### src/rtl/uart_rx_if.sv
// Receive-side bundle of the UART receiver.
// The slave modport belongs to the receiver. It samples rx_serial and drives
// the byte, the status pulses and the FSM state.
// The master modport belongs to whatever drives the line and consumes bytes.
// Handshake: rx_dv is a one-cycle pulse with no back-pressure. rx_byte is
// valid in the rx_dv cycle and is held until the next good frame.
// rx_frame_err is a one-cycle pulse and never coincides with rx_dv.
interface uart_rx_if;
    logic       rx_serial;
    logic [7:0] rx_byte;
    logic       rx_dv;
    logic       rx_busy;
    logic       rx_frame_err;
    logic [2:0] state;

    modport slave (
        input  rx_serial,
        output rx_byte,
        output rx_dv,
        output rx_busy,
        output rx_frame_err,
        output state
    );

    modport master (
        output rx_serial,
        input  rx_byte,
        input  rx_dv,
        input  rx_busy,
        input  rx_frame_err,
        input  state
    );
endinterface

### src/rtl/uart_rx.sv
// 8N1 UART receiver.
// The receiver synchronises the line with two flops and samples each bit at
// mid-bit. A good frame updates rx_byte and pulses rx_dv.
// A low stop bit pulses rx_frame_err. The FSM then parks in BREAK until the
// line returns high.
module uart_rx #(
    parameter int CLKS_PER_BIT = 868,
    parameter int DATA_BITS    = 8
) (
    input  logic     clk,
    input  logic     reset,
    uart_rx_if.slave bus
);

    localparam int CNT_W = $clog2(CLKS_PER_BIT);
    localparam logic [CNT_W-1:0] HALF_CNT = CNT_W'((CLKS_PER_BIT - 1) / 2);
    localparam logic [CNT_W-1:0] FULL_CNT = CNT_W'(CLKS_PER_BIT - 1);
    localparam logic [2:0]       LAST_IDX = 3'(DATA_BITS - 1);

    typedef enum logic [2:0] {
        IDLE    = 3'd0,
        START   = 3'd1,
        DATA    = 3'd2,
        STOP    = 3'd3,
        CLEANUP = 3'd4,
        BREAK   = 3'd5
    } state_t;

    state_t           state_q, state_d;
    logic [CNT_W-1:0] clk_cnt_q, clk_cnt_d;
    logic [2:0]       bit_idx_q, bit_idx_d;
    logic [7:0]       shift_q, shift_d;
    logic [7:0]       byte_q, byte_d;
    logic             dv_q, dv_d;
    logic             err_q, err_d;
    logic [1:0]       sync_q;
    logic             rx_s;

    // Two-flop synchroniser. It resets to the idle-high line level.
    always_ff @(posedge clk) begin
        if (reset) begin
            sync_q <= 2'b11;
        end else begin
            sync_q <= {sync_q[0], bus.rx_serial};
        end
    end

    assign rx_s = sync_q[1];

    // State and datapath registers.
    always_ff @(posedge clk) begin
        if (reset) begin
            state_q   <= IDLE;
            clk_cnt_q <= '0;
            bit_idx_q <= '0;
            shift_q   <= '0;
            byte_q    <= '0;
            dv_q      <= 1'b0;
            err_q     <= 1'b0;
        end else begin
            state_q   <= state_d;
            clk_cnt_q <= clk_cnt_d;
            bit_idx_q <= bit_idx_d;
            shift_q   <= shift_d;
            byte_q    <= byte_d;
            dv_q      <= dv_d;
            err_q     <= err_d;
        end
    end

    // Next-state logic: bit timing, start qualification and framing.
    always_comb begin
        state_d   = state_q;
        clk_cnt_d = clk_cnt_q;
        bit_idx_d = bit_idx_q;
        shift_d   = shift_q;
        byte_d    = byte_q;
        dv_d      = 1'b0;
        err_d     = 1'b0;

        case (state_q)
            IDLE: begin
                clk_cnt_d = '0;
                bit_idx_d = '0;
                if (!rx_s) begin
                    state_d = START;
                end
            end

            START: begin
                if (clk_cnt_q == HALF_CNT) begin
                    clk_cnt_d = '0;
                    // If the line is high again at mid start bit, the low
                    // pulse was a glitch and is dropped silently.
                    state_d   = rx_s ? IDLE : DATA;
                end else begin
                    clk_cnt_d = clk_cnt_q + 1'b1;
                end
            end

            DATA: begin
                if (clk_cnt_q == FULL_CNT) begin
                    clk_cnt_d          = '0;
                    shift_d[bit_idx_q] = rx_s;
                    if (bit_idx_q == LAST_IDX) begin
                        bit_idx_d = '0;
                        state_d   = STOP;
                    end else begin
                        bit_idx_d = bit_idx_q + 1'b1;
                    end
                end else begin
                    clk_cnt_d = clk_cnt_q + 1'b1;
                end
            end

            STOP: begin
                if (clk_cnt_q == FULL_CNT) begin
                    clk_cnt_d = '0;
                    if (rx_s) begin
                        byte_d  = shift_q;
                        dv_d    = 1'b1;
                        state_d = CLEANUP;
                    end else begin
                        err_d   = 1'b1;
                        state_d = BREAK;
                    end
                end else begin
                    clk_cnt_d = clk_cnt_q + 1'b1;
                end
            end

            CLEANUP: begin
                state_d = IDLE;
            end

            BREAK: begin
                // A stuck-low line must not look like a new start bit.
                if (rx_s) begin
                    state_d = IDLE;
                end
            end

            default: begin
                state_d = IDLE;
            end
        endcase
    end

    assign bus.rx_byte      = byte_q;
    assign bus.rx_dv        = dv_q;
    assign bus.rx_frame_err = err_q;
    assign bus.rx_busy      = (state_q != IDLE);
    assign bus.state        = state_q;

endmodule

### src/flat_wrapper.sv
// flat-port wrapper written by rule: the top's interface ports become plain ports
module uart_rx_flat 
#(
    parameter int CLKS_PER_BIT = 868,
    parameter int DATA_BITS    = 8
)
  (clk, reset, bus_rx_serial, bus_rx_byte, bus_rx_dv, bus_rx_busy, bus_rx_frame_err, bus_state);
  uart_rx_if bus_i ();
  input  logic clk;
  input  logic reset;
  input wire logic [$bits(bus_i.rx_serial)-1:0] bus_rx_serial;
  output wire logic [$bits(bus_i.rx_byte)-1:0] bus_rx_byte;
  output wire logic [$bits(bus_i.rx_dv)-1:0] bus_rx_dv;
  output wire logic [$bits(bus_i.rx_busy)-1:0] bus_rx_busy;
  output wire logic [$bits(bus_i.rx_frame_err)-1:0] bus_rx_frame_err;
  output wire logic [$bits(bus_i.state)-1:0] bus_state;
  assign bus_i.rx_serial = bus_rx_serial;
  assign bus_rx_byte = bus_i.rx_byte;
  assign bus_rx_dv = bus_i.rx_dv;
  assign bus_rx_busy = bus_i.rx_busy;
  assign bus_rx_frame_err = bus_i.rx_frame_err;
  assign bus_state = bus_i.state;
  uart_rx #(.CLKS_PER_BIT(CLKS_PER_BIT), .DATA_BITS(DATA_BITS)) u_core (.clk(clk), .reset(reset), .bus(bus_i));
endmodule
### config.mk
export PLATFORM = ihp-sg13g2
export DESIGN_NAME = uart_rx_flat
export DESIGN_NICKNAME = d
export VERILOG_FILES = /design/src/rtl/uart_rx_if.sv /design/src/rtl/uart_rx.sv /design/src/flat_wrapper.sv
export SDC_FILE = /design/constraint.sdc
export NUM_CORES = 1
export LEC_CHECK = 0
export BUFFER_PORTS_ARGS = -buffer_cell sg13g2_buf_2
export CORE_AREA = 20 20 109 112
export CTS_BUF_LIST = sg13g2_buf_4
export DETAILED_ROUTE_END_ITERATION = 16
export DIE_AREA = 0 0 129 132
export HOLD_SLACK_MARGIN = 0.15
export SLEW_MARGIN = 10
export SYNTH_ARGS = -nofsm -noshare
export SYNTH_HDL_FRONTEND = slang
export SYNTH_SLANG_ARGS = --single-unit
### constraint.sdc
create_clock -name clk -period 2 [get_ports clk]
set_clock_uncertainty 0.2 [all_clocks]
set_input_delay 0.4 -clock clk [delete_from_list [all_inputs] [get_ports clk]]
set_output_delay 0.4 -clock clk [all_outputs]
set_load 0.05 [all_outputs]
==> summary.md, run 1 <==
| Metric | Value |
|---|---|
| Count of cells along the worst register-to-register path | `6` |
| Unique cell type count in the Yosys netlist | `29` |
| Number of storage elements in the synthesis netlist | `36` |
| Die area | `0.0170 mm2` |
| Setup violations, final | `0` |
| Period Utilization, post-route | `83.8%` |
| Source of the critical timing path | `u_core.bus.state[1]` |
| Most used cells in the layout excluding fill and tap cells | `sg13g2_dfrbpq_1 (36), sg13g2_tiehi (36), sg13g2_nor2_1 (19)` |
| Final max-slew violation count | `0` |
| First drt pass iteration count | `4` |
| Gr ovfl total | `0` |
| Antenna-violating nets left | `0` |
| Run status | `complete, no violations` |
| End point of the critical path | `bus_rx_busy` |
| Synth Area per Inst | `17.6 um2` |
| Chip width | `129 um` |
| TritonCTS clock tree | `built` |
| Summed negative setup slack over all endpoints | `0 ns` |
| GR Util All Layers | `4.67%` |
| Detail-routed via count per cell | `5.49` |
| Number of levels the H-tree was split into | `3` |
| Top-Level Pins | `17` |
| Fmax | `597 MHz` |
| Routed WL | `5.25 mm` |
| Total Metal3 wirelength after detailed routing | `2.32 mm` |
| Fraction of layout instances using a drive strength above 1 | `12.2%` |
| Pins over their fanout limit | `0` |
| Number of nets in the layout | `263` |
| TritonCTS sink count | `36` |
| Crit start category | `register` |
| Arrival time at the worst endpoint | `1.08 ns` |
| Via Count | `1,438` |
| Die height | `132 um` |
| Total setup buffers inserted after CTS | `0` |
| Highest metal layer with signal wires | `Metal4` |
| Hold Vio Cnt, Final | `0` |
| Power density cells | `335 mW/mm2` |
| CTS root buf | `sg13g2_buf_4` |
| Relative slew slack | `87.1%` |
| Antenna violations before repair | `0` |
| Count of synthesis-stage warnings from yosys | `1` |
| Max-cap violations | `0` |
| Number of buffers on the longest clock path | `2` |
| Placeable core area | `0.00772 mm2` |
| Final core utilization | `52.1%` |
| Global-route wire length before repair | `8.59 mm` |
| HP Class | `register to register` |
| Pin count of the biggest net entering global routing | `9` |
| Maximum ir drop on the vdd rail | `0.00239 V` |
| Worst-margin pin slew | `0.325 ns` |
| Part of the Yosys area used for sequential elements | `51.3%` |
| Clock Pin Slew Worst Setup and Hold Paths | `0.04 ns` |
| RSZ-0062 raised after global routing | `false` |
| P_leak | `243 nW` |
| Antenna diode instance count | `0` |
| Data required time at the worst endpoint | `1.40 ns` |
| Worst skew pair latency | `0.23 ns` |
| Tapcell Cnt | `0` |
| Startpoint-to-endpoint class of the critical path | `register to output pin` |
| Weighted congestion at the end of routability-driven global placement | `0.471` |
| Synthesized netlist cell count | `195` |
| Port-buffer cells | `16` |
| DRC violation total after the first TritonRoute iteration | `58` |
| Drt drc | `0` |
| Metal4 routed wirelength | `221 um` |
| Post-Synthesis Cell Area | `0.00343 mm2` |
| TritonCTS buffer count | `9` |
| Reg-to-Reg Start | `u_core.clk_cnt_q[4]` |
| Placement Rows | `23` |
| Routed length on Metal2 | `2.71 mm` |
| CP max FO | `8` |
| Most used flip-flop cell after synthesis | `sg13g2_dfrbpq_1` |
| Per-cell routed wire length | `20.1 um` |
| Final critical path time including I/O delays and setup | `1.68 ns` |
| Number of global-route vias before repair | `1,486` |
| Area Overhead vs Synth | `17.1%` |
| Capture instance of the worst register-to-register path | `u_core.bus.rx_byte[0]` |
| HPWL Detailed | `4.09 mm` |
| Register-to-register path setup slack | `0.45 ns` |
| Initial Util | `44.5%` |
| Critical path endpoint category | `output pin` |
final cells by class:
cell class	count	area [um2]
timing repair buffer	29	269
clock inverter	4	21.8
multi-input combinational	141	1540
sequential	36	1760
fill	457	3700
clock buffer	9	131
tie	36	261
inverter	7	38.1
kinds of logic after synthesis:
| kind of cell | after synthesis | synth area share (%) |
|---|---|---|
| AO/OA/AOI/OAI | 18 | 5.02 |
| multiplexers | 17 | 8.98 |
| buffers and inverters | 17 | 3.70 |
| AND/OR/NAND/NOR | 98 | 27.4 |
| XOR/XNOR | 8 | 3.38 |
| other | 1 | 0.211 |
| flip-flops | 36 | 51.3 |
per-layer routing:
| metal | up-vias | track usage, % |
|---|---|---|
| Metal5 | - | 0 |
| Metal4 | 0 | 0.0806 |
| Metal3 | 42 | 7.70 |
| Metal2 | 603 | 11.2 |
| Metal1 | 793 | - |
per-stage QoR:
| step | setup slack (ns) | hold slack, ns | cell area, um2 | total power [W] | std cells |
|---|---|---|---|---|---|
| floorplan | 0.561 | 0.0665 | 3690 | 0.00101 | 230 |
| global placement | 0.483 | 0.0689 | 3820 | 0.00102 | 246 |
| detailed placement | 0.458 | 0.0716 | 3820 | 0.00102 | 246 |
| CTS | 0.307 | 0.159 | 4020 | 0.00136 | 262 |
| global route | 0.213 | 0.181 | 4020 | 0.00140 | 262 |
| finish | 0.324 | 0.156 | 4020 | 0.00135 | 262 |
cells in the mapped netlist, types with 4 or more instances:
master	instances	area [um2]
sg13g2_nor2b_1	18	163
sg13g2_nand3b_1	4	50.8
sg13g2_nor3_1	10	90.7
sg13g2_xnor2_1	5	72.6
sg13g2_o21ai_1	5	45.4
sg13g2_nand2b_1	7	63.5
sg13g2_mux2_1	17	308
sg13g2_inv_1	7	38.1
sg13g2_nor2_1	19	138
sg13g2_or2_1	6	54.4
sg13g2_a21oi_1	10	90.7
sg13g2_dfrbpq_1	36	1760
sg13g2_nand4_1	6	65.3
sg13g2_nand2_1	11	79.8
sg13g2_nor4_2	4	87.1
sg13g2_buf_1	7	50.8
critical path: stages (launching register included):
cell and delay, ns:
sg13g2_dfrbpq_1 0.24, sg13g2_buf_1 0.15, sg13g2_nor3_1 0.24, sg13g2_inv_1 0.07, sg13g2_buf_2 0.14
state kept, by name, indices dropped and copies added, names as in the netlist:
register	count
u_core.bit_idx_q	3
u_core.bus.rx_byte	8
u_core.bus.rx_dv	1
u_core.bus.rx_frame_err	1
u_core.bus.state	3
u_core.clk_cnt_q	10
u_core.shift_q	8
u_core.sync_q	2
worst min path at each step:
stage	startpoint	endpoint	slack, ns	cells past startpoint
2_1_floorplan	u_core.sync_q[0]	u_core.sync_q[1]	0.07	1
3_3_place_gp	u_core.sync_q[0]	u_core.sync_q[1]	0.07	1
3_5_place_dp	u_core.sync_q[0]	u_core.sync_q[1]	0.07	1
4_1_cts	u_core.clk_cnt_q[2]	u_core.clk_cnt_q[3]	0.16	2
5_1_grt	u_core.clk_cnt_q[2]	u_core.clk_cnt_q[3]	0.18	2
6_report	u_core.clk_cnt_q[2]	u_core.clk_cnt_q[3]	0.16	2
report_power, final:
group | total (W) | switching, W | internal, W
sequential | 0.000974 | 0.00000222 | 0.000972
combinational | 0.0000383 | 0.0000265 | 0.0000117
clock | 0.000334 | 0.000163 | 0.000170
total | 0.00135 | 0.000192 | 0.00115
repair_timing:
item / 4_1_cts / 5_1_grt
hold buffers: 3 / 0
endpoints found under the hold margin: 3 / 0
gates resized for setup: 0 / 0
(Power assumes the default switching activity.)
==> run 2: changes to the inputs <==
--- a/config.mk
+++ b/config.mk
@@ -5,12 +5,14 @@
 export SDC_FILE = /design/constraint.sdc
 export NUM_CORES = 1
 export LEC_CHECK = 0
+export ABC_AREA = 1
 export BUFFER_PORTS_ARGS = -buffer_cell sg13g2_buf_2
-export CORE_AREA = 20 20 109 112
+export CORE_AREA = 20 20 111 114
 export CTS_BUF_LIST = sg13g2_buf_4
 export DETAILED_ROUTE_END_ITERATION = 16
-export DIE_AREA = 0 0 129 132
+export DIE_AREA = 0 0 131 134
 export HOLD_SLACK_MARGIN = 0.15
+export PLACE_DENSITY = 0.65
 export SLEW_MARGIN = 10
 export SYNTH_ARGS = -nofsm -noshare
 export SYNTH_HDL_FRONTEND = slang
==> constraint.sdc (replaced) <==
create_clock -name clk -period 1.54 [get_ports clk]
set_clock_uncertainty 0.2 [all_clocks]
set_input_delay 0.308 -clock clk [delete_from_list [all_inputs] [get_ports clk]]
set_output_delay 0.308 -clock clk [all_outputs]
set_load 0.05 [all_outputs]
==> run 2 against run 1 <==
Register-to-register slack got worse by 0.34 ns. Sequential power up 41%. Combinational power rose to 16 times the previous value. Total power up 79%. Global-route usage rose by 0.35 points. Wire length up 13%. Non-clock buffer count is 17 higher. Cell count increased by 27%. Clock-buffer cell count unchanged. Critical path type is now register to register. Largest cell class unchanged. Largest power group unchanged.
==> summary.md, run 2 <==
| Metric | Value |
|---|---|
| Antenna-violating nets left | `0 (unchanged)` |
| Maximum ir drop on the vdd rail | `0.00811 V (+240%)` |
| TritonCTS buffer count | `9 (unchanged)` |
| Placement Rows | `24 (+4.3%)` |
| Most used standard cell by instance count after synthesis | `sg13g2_nand2_1` |
| Clock Pin Slew Worst Setup and Hold Paths | `0.04 ns (about the same)` |
| Pins over their fanout limit | `0 (unchanged)` |
| Capture instance of the worst register-to-register path | `u_core.bit_idx_q[2]` |
| Placeable core area | `0.00823 mm2 (+6.6%)` |
| Port-buffer cells | `16 (unchanged)` |
| Fill cells | `494 (+8.1%)` |
| Number of global-route vias before repair | `1,829 (+23%)` |
| Most used flip-flop cell after synthesis | `sg13g2_dfrbpq_1` |
| Global-route wire length before repair | `10.1 mm (+17%)` |
| CP max FO | `4 (-4)` |
| Summed negative setup slack over all endpoints | `0 ns (unchanged)` |
| Per-cell routed wire length | `17.9 um (-11%)` |
| Total setup buffers inserted after CTS | `0 (unchanged)` |
| Most area-consuming cells after synthesis | `sg13g2_dfrbpq_1 (49%), sg13g2_nand2_1 (11%), sg13g2_nor2_1 (6.5%)` |
| Detail-routed via count per cell | `5.21 (-5.1%)` |
| Most frequent cells after synthesis | `sg13g2_nand2_1 (53), sg13g2_dfrbpq_1 (36), sg13g2_nor2_1 (32), sg13g2_inv_1 (22), sg13g2_nor2_2 (19)` |
| Gr ovfl total | `0 (unchanged)` |
| Startpoint-to-endpoint class of the critical path | `register to register` |
| Number of nets in the layout | `335 (+27%)` |
| RSZ-0062 raised after global routing | `false` |
| Top-Level Pins | `17 (unchanged)` |
| End point of the critical path | `u_core.bit_idx_q[2]` |
| Fmax | `700 MHz` |
| Post-Synthesis Cell Area | `0.00358 mm2 (+4.1%)` |
| Chip width | `131 um (+1.6%)` |
| Register-to-register path setup slack | `0.11 ns (-0.34 ns)` |
| Source of the critical timing path | `u_core.clk_cnt_q[2]` |
| Hold Vio Cnt, Final | `0 (unchanged)` |
| Final critical path time including I/O delays and setup | `1.43 ns` |
| Post-route total power | `0.00241 W (+79%)` |
| HPWL Detailed | `4.48 mm (+9.5%)` |
| Relative slew slack | `89.4% (+2.3 points)` |
| Power density cells | `543 mW/mm2 (+62%)` |
| HP Class | `register to register` |
| Critical path endpoint category | `register` |
| GR Util All Layers | `5.02% (+0.35 points)` |
| Weighted congestion at the end of routability-driven global placement | `0.465 (-1.4%)` |
| Portion of synthesized cell area occupied by the leading cell type | `49.3% (-2.0 points)` |
| Antenna violations before repair | `0 (unchanged)` |
| Synth Area per Inst | `14.5 um2 (-17%)` |
| Worst skew pair latency | `0.22 ns (about the same)` |
| Most common library cell in the layout ignoring fill and taps | `sg13g2_nand2_1` |
| Number of levels the H-tree was split into | `3 (unchanged)` |
| Number of storage elements in the synthesis netlist | `36 (unchanged)` |
| Initial Util | `43.5% (-1.0 points)` |
| Setup violations, final | `0 (unchanged)` |
| Die area | `0.0176 mm2 (+3.1%)` |
| Count of cells along the worst register-to-register path | `10 (+4)` |
| Worst-margin pin slew | `0.267 ns (-0.0577 ns)` |
| Reg-to-Reg Start | `u_core.clk_cnt_q[2]` |
| Area Overhead vs Synth | `24.3%` |
| Pin count of the biggest net entering global routing | `9 (unchanged)` |
| Crit start category | `register` |
| Data required time at the worst endpoint | `1.44 ns (+0.04 ns)` |
| Routed WL | `5.96 mm (+13%)` |
| Number of buffers on the longest clock path | `2 (unchanged)` |
| Period Utilization, post-route | `92.7%` |
| Fraction of layout instances using a drive strength above 1 | `15.6% (+3.4 points)` |
| Via Count | `1,739 (+21%)` |
| Tapcell Cnt | `0 (unchanged)` |
| Arrival time at the worst endpoint | `1.33 ns (+0.25 ns)` |
| First drt pass iteration count | `4 (unchanged)` |
| Hold path startpoint | `u_core.bit_idx_q[2]` |
| Max-cap violations | `0 (unchanged)` |
| DRC violation total after the first TritonRoute iteration | `80 (+38%)` |
| P_leak | `250 nW (+2.7%)` |
| Antenna diode instance count | `0 (unchanged)` |
| Die height | `134 um (+1.5%)` |
| Count of synthesis-stage warnings from yosys | `1 (unchanged)` |
| CTS root buf | `sg13g2_buf_4` |
| Area leader, netlist | `sg13g2_dfrbpq_1` |
| Register name with the most flops | `u_core.clk_cnt_q` |
| Final core utilization | `54.0% (+1.9 points)` |
| TritonCTS clock tree | `built` |
| Drt drc | `0 (unchanged)` |
| TritonCTS sink count | `36 (unchanged)` |
| Unique cell type count in the Yosys netlist | `26 (-10%)` |
| Run status | `complete, no violations` |
| Final max-slew violation count | `0 (unchanged)` |
| Most used cells in the layout excluding fill and tap cells | `sg13g2_nand2_1 (53), sg13g2_dfrbpq_1 (36), sg13g2_tiehi (36)` |
| Synthesized netlist cell count | `246 (+26%)` |
| Number of flip-flops under the largest register name | `10 (unchanged)` |
| Part of the Yosys area used for sequential elements | `49.3% (-2.0 points)` |
## run 2: changes by cell type after synthesis, sizes merged, moves of 6 or more
cell and delta:
nor2b -14, or2 -6, nand3 +14, mux2 -17, nand2 +43, inv +17
a21oi +8, nor2 +30
## run 2: area by class of cell
| cell class | instances | area [um2] | share of cell area (%) |
|---|---|---|---|
| Multi-Input combinational cell | 179 | 1590 | 35.7 |
| Timing Repair Buffer | 46 | 546 | 12.3 |
| Clock buffer | 9 | 131 | 2.94 |
| Sequential cell | 36 | 1760 | 39.7 |
| Inverter | 24 | 134 | 3.02 |
| Clock inverter | 4 | 21.8 | 0.490 |
| Tie cell | 36 | 261 | 5.88 |
## run 2: cell families after synthesis
group,synth area share [%]
XOR/XNOR,1.22
AND/OR/NAND/NOR,38.0
AO/OA/AOI/OAI,5.18
buffers and inverters,6.14
other,0.203
flip-flops,49.3
## run 2: routing by layer
metal	vias up	track usage (%)	routed length, um
Metal3	30	7.83	2690
Metal4	0	0	124
Metal5	-	0	0
Metal1	952	-	-
Metal2	757	13.0	3150
## run 2: power by group
group	switching, W	total, W	internal (W)
clock	0.000220	0.000442	0.000222
sequential	0.0000399	0.00137	0.00133
combinational	0.000416	0.000595	0.000179
## run 2: worst min path at each step
stage	to	slack (ns)	cells past startpoint
floorplan	u_core.sync_q[1]	0.05	1
global placement	u_core.sync_q[1]	0.06	1
detailed placement	u_core.sync_q[1]	0.07	1
CTS	u_core.bit_idx_q[2]	0.15	2
global route	u_core.shift_q[7]	0.18	4
finish	u_core.bit_idx_q[2]	0.15	2
## run 2: worst max-delay path, stage by stage, from the launching register on
cell and delay, ns:
sg13g2_dfrbpq_1 0.22, sg13g2_nor2_2 0.12, sg13g2_inv_2 0.05, sg13g2_nor2_2 0.04, sg13g2_nand3_1 0.15, sg13g2_buf_1 0.12
sg13g2_nand2_1 0.08, sg13g2_nand2_1 0.12, sg13g2_nor3_1 0.11, sg13g2_nor2_1 0.05, sg13g2_nor2_1 0.05
## run 2: repair_timing
item                                   CTS  global route
hold buffers                            20             0
endpoints found under the hold margin   21             0
setup endpoints to repair                0             3
resized for setup                        0             2
## run 2: per-stage QoR
step                      instance area [um2]  hold WS [ns]  setup slack [ns]  std cells
final                                    4450         0.152             0.112        334
after global routing                     4450         0.180           0.00849        334
after CTS                                4440         0.152            0.0849        334
after detailed placement                 3960        0.0666             0.116        301
after global placement                   3960        0.0571             0.149        301
after floorplan                          3830        0.0526            0.0523        281
==> run 3: changes to the inputs <==
--- a/config.mk
+++ b/config.mk
@@ -12,7 +12,6 @@
 export DETAILED_ROUTE_END_ITERATION = 16
 export DIE_AREA = 0 0 131 134
 export HOLD_SLACK_MARGIN = 0.15
-export PLACE_DENSITY = 0.65
 export SLEW_MARGIN = 10
 export SYNTH_ARGS = -nofsm -noshare
 export SYNTH_HDL_FRONTEND = slang
==> constraint.sdc (replaced) <==
create_clock -name clk -period 1.4 [get_ports clk]
set_clock_uncertainty 0.2 [all_clocks]
set_input_delay 0.28 -clock clk [delete_from_list [all_inputs] [get_ports clk]]
set_output_delay 0.28 -clock clk [all_outputs]
set_load 0.05 [all_outputs]
==> run 3 against run 2 <==
Critical path depth is 5 lower. Non-clock buffer count is 14 higher. Worst hold slack worse by 0.0038 ns. First-iteration DRC count is 24% higher. Utilization is 2.2 points higher. Critical path type is now register to output pin. Critical endpoint is now bus_rx_busy. Largest power group unchanged.
==> summary.md, run 3 (synthesis gave the netlist of run 2 again) <==
| Metric | Value |
|---|---|
| Run status | `complete, no violations` |
| Number of flip-flops under the largest register name | `10 (unchanged)` |
| Worst setup slack before clock tree synthesis | `0.0297 ns (-0.0863 ns)` |
| CP max FO | `5 (+1)` |
| Most common library cell in the layout ignoring fill and taps | `sg13g2_nand2_1` |
| Detail-routed via count per cell | `5.07 (-2.7%)` |
| Area Overhead vs Synth | `29.3%` |
| Arrival time at the worst endpoint | `0.86 ns (-0.47 ns)` |
| Routed WL | `6.08 mm (+2.0%)` |
| Family of cells with the greatest summed delay on the critical path | `buffers and inverters` |
| Antenna-violating nets left | `0 (unchanged)` |
| TritonCTS clock tree | `built` |
| Weighted congestion at the end of routability-driven global placement | `0.464 (-0.19%)` |
| Register name with the most flops | `u_core.clk_cnt_q` |
| Die height | `134 um (unchanged)` |
| Tapcell Cnt | `0 (unchanged)` |
| Worst skew pair latency | `0.23 ns (about the same)` |
| P_leak | `241 nW (-3.7%)` |
| Power density cells | `591 mW/mm2 (+8.9%)` |
| Antenna diode instance count | `0 (unchanged)` |
| Metal4 routed wirelength | `117 um (-5.6%)` |
| Total non-filler cell area in the finished layout | `0.00462 mm2 (+4.0%)` |
| DP Area | `0.00406 mm2 (+2.5%)` |
| Pin count of the biggest net entering global routing | `9 (unchanged)` |
| Total Metal3 wirelength after detailed routing | `2.74 mm (+2.1%)` |
| Global-route wire length before repair | `10.2 mm (+1.1%)` |
| Crit-path max cell delay | `0.21 ns (about the same)` |
| Relative slew slack | `92.2% (+2.9 points)` |
| Most used cells in the layout excluding fill and tap cells | `sg13g2_nand2_1 (47), sg13g2_tiehi (36), sg13g2_dfrbpq_1 (32)` |
| Routed length on Metal2 | `3.20 mm (+1.5%)` |
| Crit start category | `register` |
| Power Internal | `0.00196 W (+13%)` |
| HPWL Detailed | `4.58 mm (+2.2%)` |
| Post-route total power | `0.00273 W (+13%)` |
| Setup violations, final | `0 (unchanged)` |
| Post-placement cell count | `314 (+4.3%)` |
| Number of buffers on the longest clock path | `2 (unchanged)` |
| Library cell contributing the largest single delay on the critical path | `sg13g2_dfrbpq_2` |
| Portion of total power attributed to the clock network | `18.4% (about the same)` |
| Placement Rows | `24 (unchanged)` |
| Antenna violations before repair | `0 (unchanged)` |
| Number of global-route vias before repair | `1,863 (+1.9%)` |
| Combinational Power Share | `26.2% (+1.5 points)` |
| Share of total power in sequential cells | `55.4% (-1.6 points)` |
| Port-buffer cells | `16 (unchanged)` |
| Top-Level Pins | `17 (unchanged)` |
| Period Utilization, post-route | `95.7%` |
| Placeable core area | `0.00823 mm2 (unchanged)` |
| PnR worst setup slack | `0.0602 ns (-0.0520 ns)` |
| Critical path endpoint category | `output pin` |
| Fraction of layout instances using a drive strength above 1 | `19.4% (+3.8 points)` |
| TritonCTS sink count | `36 (unchanged)` |
| Startpoint-to-endpoint class of the critical path | `register to output pin` |
| HP Class | `register to register` |
| First drt pass iteration count | `4 (unchanged)` |
| Fmax | `746 MHz` |
| Sw power | `0.000774 W (+14%)` |
| Worst path cell trace | `nor2_2 -> inv_1 -> nor2_1 -> inv_1 -> buf_4` |
| Final cell count without fillers | `351 (+5.1%)` |
| DRC violation total after the first TritonRoute iteration | `99 (+24%)` |
| Number of nets in the layout | `349 (+4.2%)` |
| Final critical path time including I/O delays and setup | `1.34 ns` |
| Chip width | `131 um (unchanged)` |
| Total buffers and inverters traversed by the critical path | `3 (+1)` |
| Dominant cell type by count on the critical path | `sg13g2_inv_1` |
| Maximum ir drop on the vdd rail | `0.00814 V (+0.39%)` |
| Net Sw Frac | `28.3% (+0.28 points)` |
| Gr ovfl total | `0 (unchanged)` |
| Pins over their fanout limit | `0 (unchanged)` |
| TritonCTS buffer count | `9 (unchanged)` |
| Via Count | `1,779 (+2.3%)` |
| CTS root buf | `sg13g2_buf_4` |
| Hold Vio Cnt, Final | `0 (unchanged)` |
| Per-cell routed wire length | `17.3 um (-3.0%)` |
| Fill cells | `494 (unchanged)` |
| Clock Pin Slew Worst Setup and Hold Paths | `0.04 ns (about the same)` |
| Worst-margin pin slew | `0.194 ns (-0.0725 ns)` |
| Final max-slew violation count | `0 (unchanged)` |
| Initial Util | `43.5% (unchanged)` |
| Drt drc | `0 (unchanged)` |
| GR Util All Layers | `5.23% (+0.21 points)` |
| RSZ-0062 raised after global routing | `true` |
| Max-cap violations | `0 (unchanged)` |
| Data required time at the worst endpoint | `0.92 ns (-0.52 ns)` |
| Die area | `0.0176 mm2 (unchanged)` |
| Number of levels the H-tree was split into | `3 (unchanged)` |
[run 3: cell types whose count changed in the layout (fill, tap and decap cells not counted), sizes merged]
cell,before,now
inv,28,31
dlygate4sd3,20,19
buf,35,50
[run 3: timing repair]
item,CTS,global route
pin swaps,0,2
cloned,0,0
hold buffers,18,1
setup endpoints to repair,2,31
setup buffers,1,1
resized for setup,1,14
hold endpoints to repair,18,1
[run 3: final timing paths]
path	from	to	slack, ns	depth (start not counted)
worst min-delay path	u_core.bit_idx_q[2]	u_core.bit_idx_q[2]	0.15	2
worst max-delay path	u_core.bus.state[1]	bus_rx_busy	0.06	5
worst min register to register	u_core.bit_idx_q[2]	u_core.bit_idx_q[2]	0.15	2
worst max register to register	u_core.clk_cnt_q[7]	u_core.shift_q[4]	0.09	10
[run 3: layer usage]
| layer | global-route usage (%) | vias to the layer above | part of all wire, % |
|---|---|---|---|
| Metal1 | - | 989 | - |
| Metal2 | 13.4 | 763 | 53 |
| Metal3 | 8.15 | 25 | 45 |
| Metal4 | 0.137 | 2 | 1.9 |
| Metal5 | 0 | - | 0.33 |
[run 3: layout make-up]
type                    count  area (um2)  share of cell area, %
flip-flops and latches     36        1770                   38.3
multi-input cells         179        1620                   35.1
repair buffers             60         664                   14.4
tie cells                  36         261                   5.65
inverters                  24         134                   2.90
clock buffers               9         131                   2.83
clock inverters             7        38.1                  0.824
[run 3: power groups by stage]
stage	Clock, W	Sequential (W)	Combinational (W)
global placement	0	0.00153	0.000681
floorplan	0	0.00159	0.000416
CTS	0.000522	0.00151	0.000691
global route	0.000558	0.00152	0.000790
finish	0.000503	0.00151	0.000716
detailed placement	0	0.00153	0.000669
[run 3: stage by stage]
step                util, %  TNS [ns]  hold WS, ns
floorplan                 -         0       0.0526
CTS                    55.1         0        0.151
global route           56.2   -0.0361        0.162
finish                 56.2         0        0.148
global placement       49.4         0       0.0560
detailed placement     49.4         0       0.0604
[run 3: worst reg2reg max path, stage by stage (launching register included)]
cell and delay (ns):
sg13g2_dfrbpq_1 0.20, sg13g2_inv_2 0.04, sg13g2_nand2_1 0.06, sg13g2_nor2_2 0.06, sg13g2_nand3_1 0.14, sg13g2_buf_2 0.13, sg13g2_nor3_2 0.11, sg13g2_buf_8 0.11
sg13g2_nand3_1 0.07, sg13g2_nand2_1 0.05, sg13g2_nor2_1 0.03
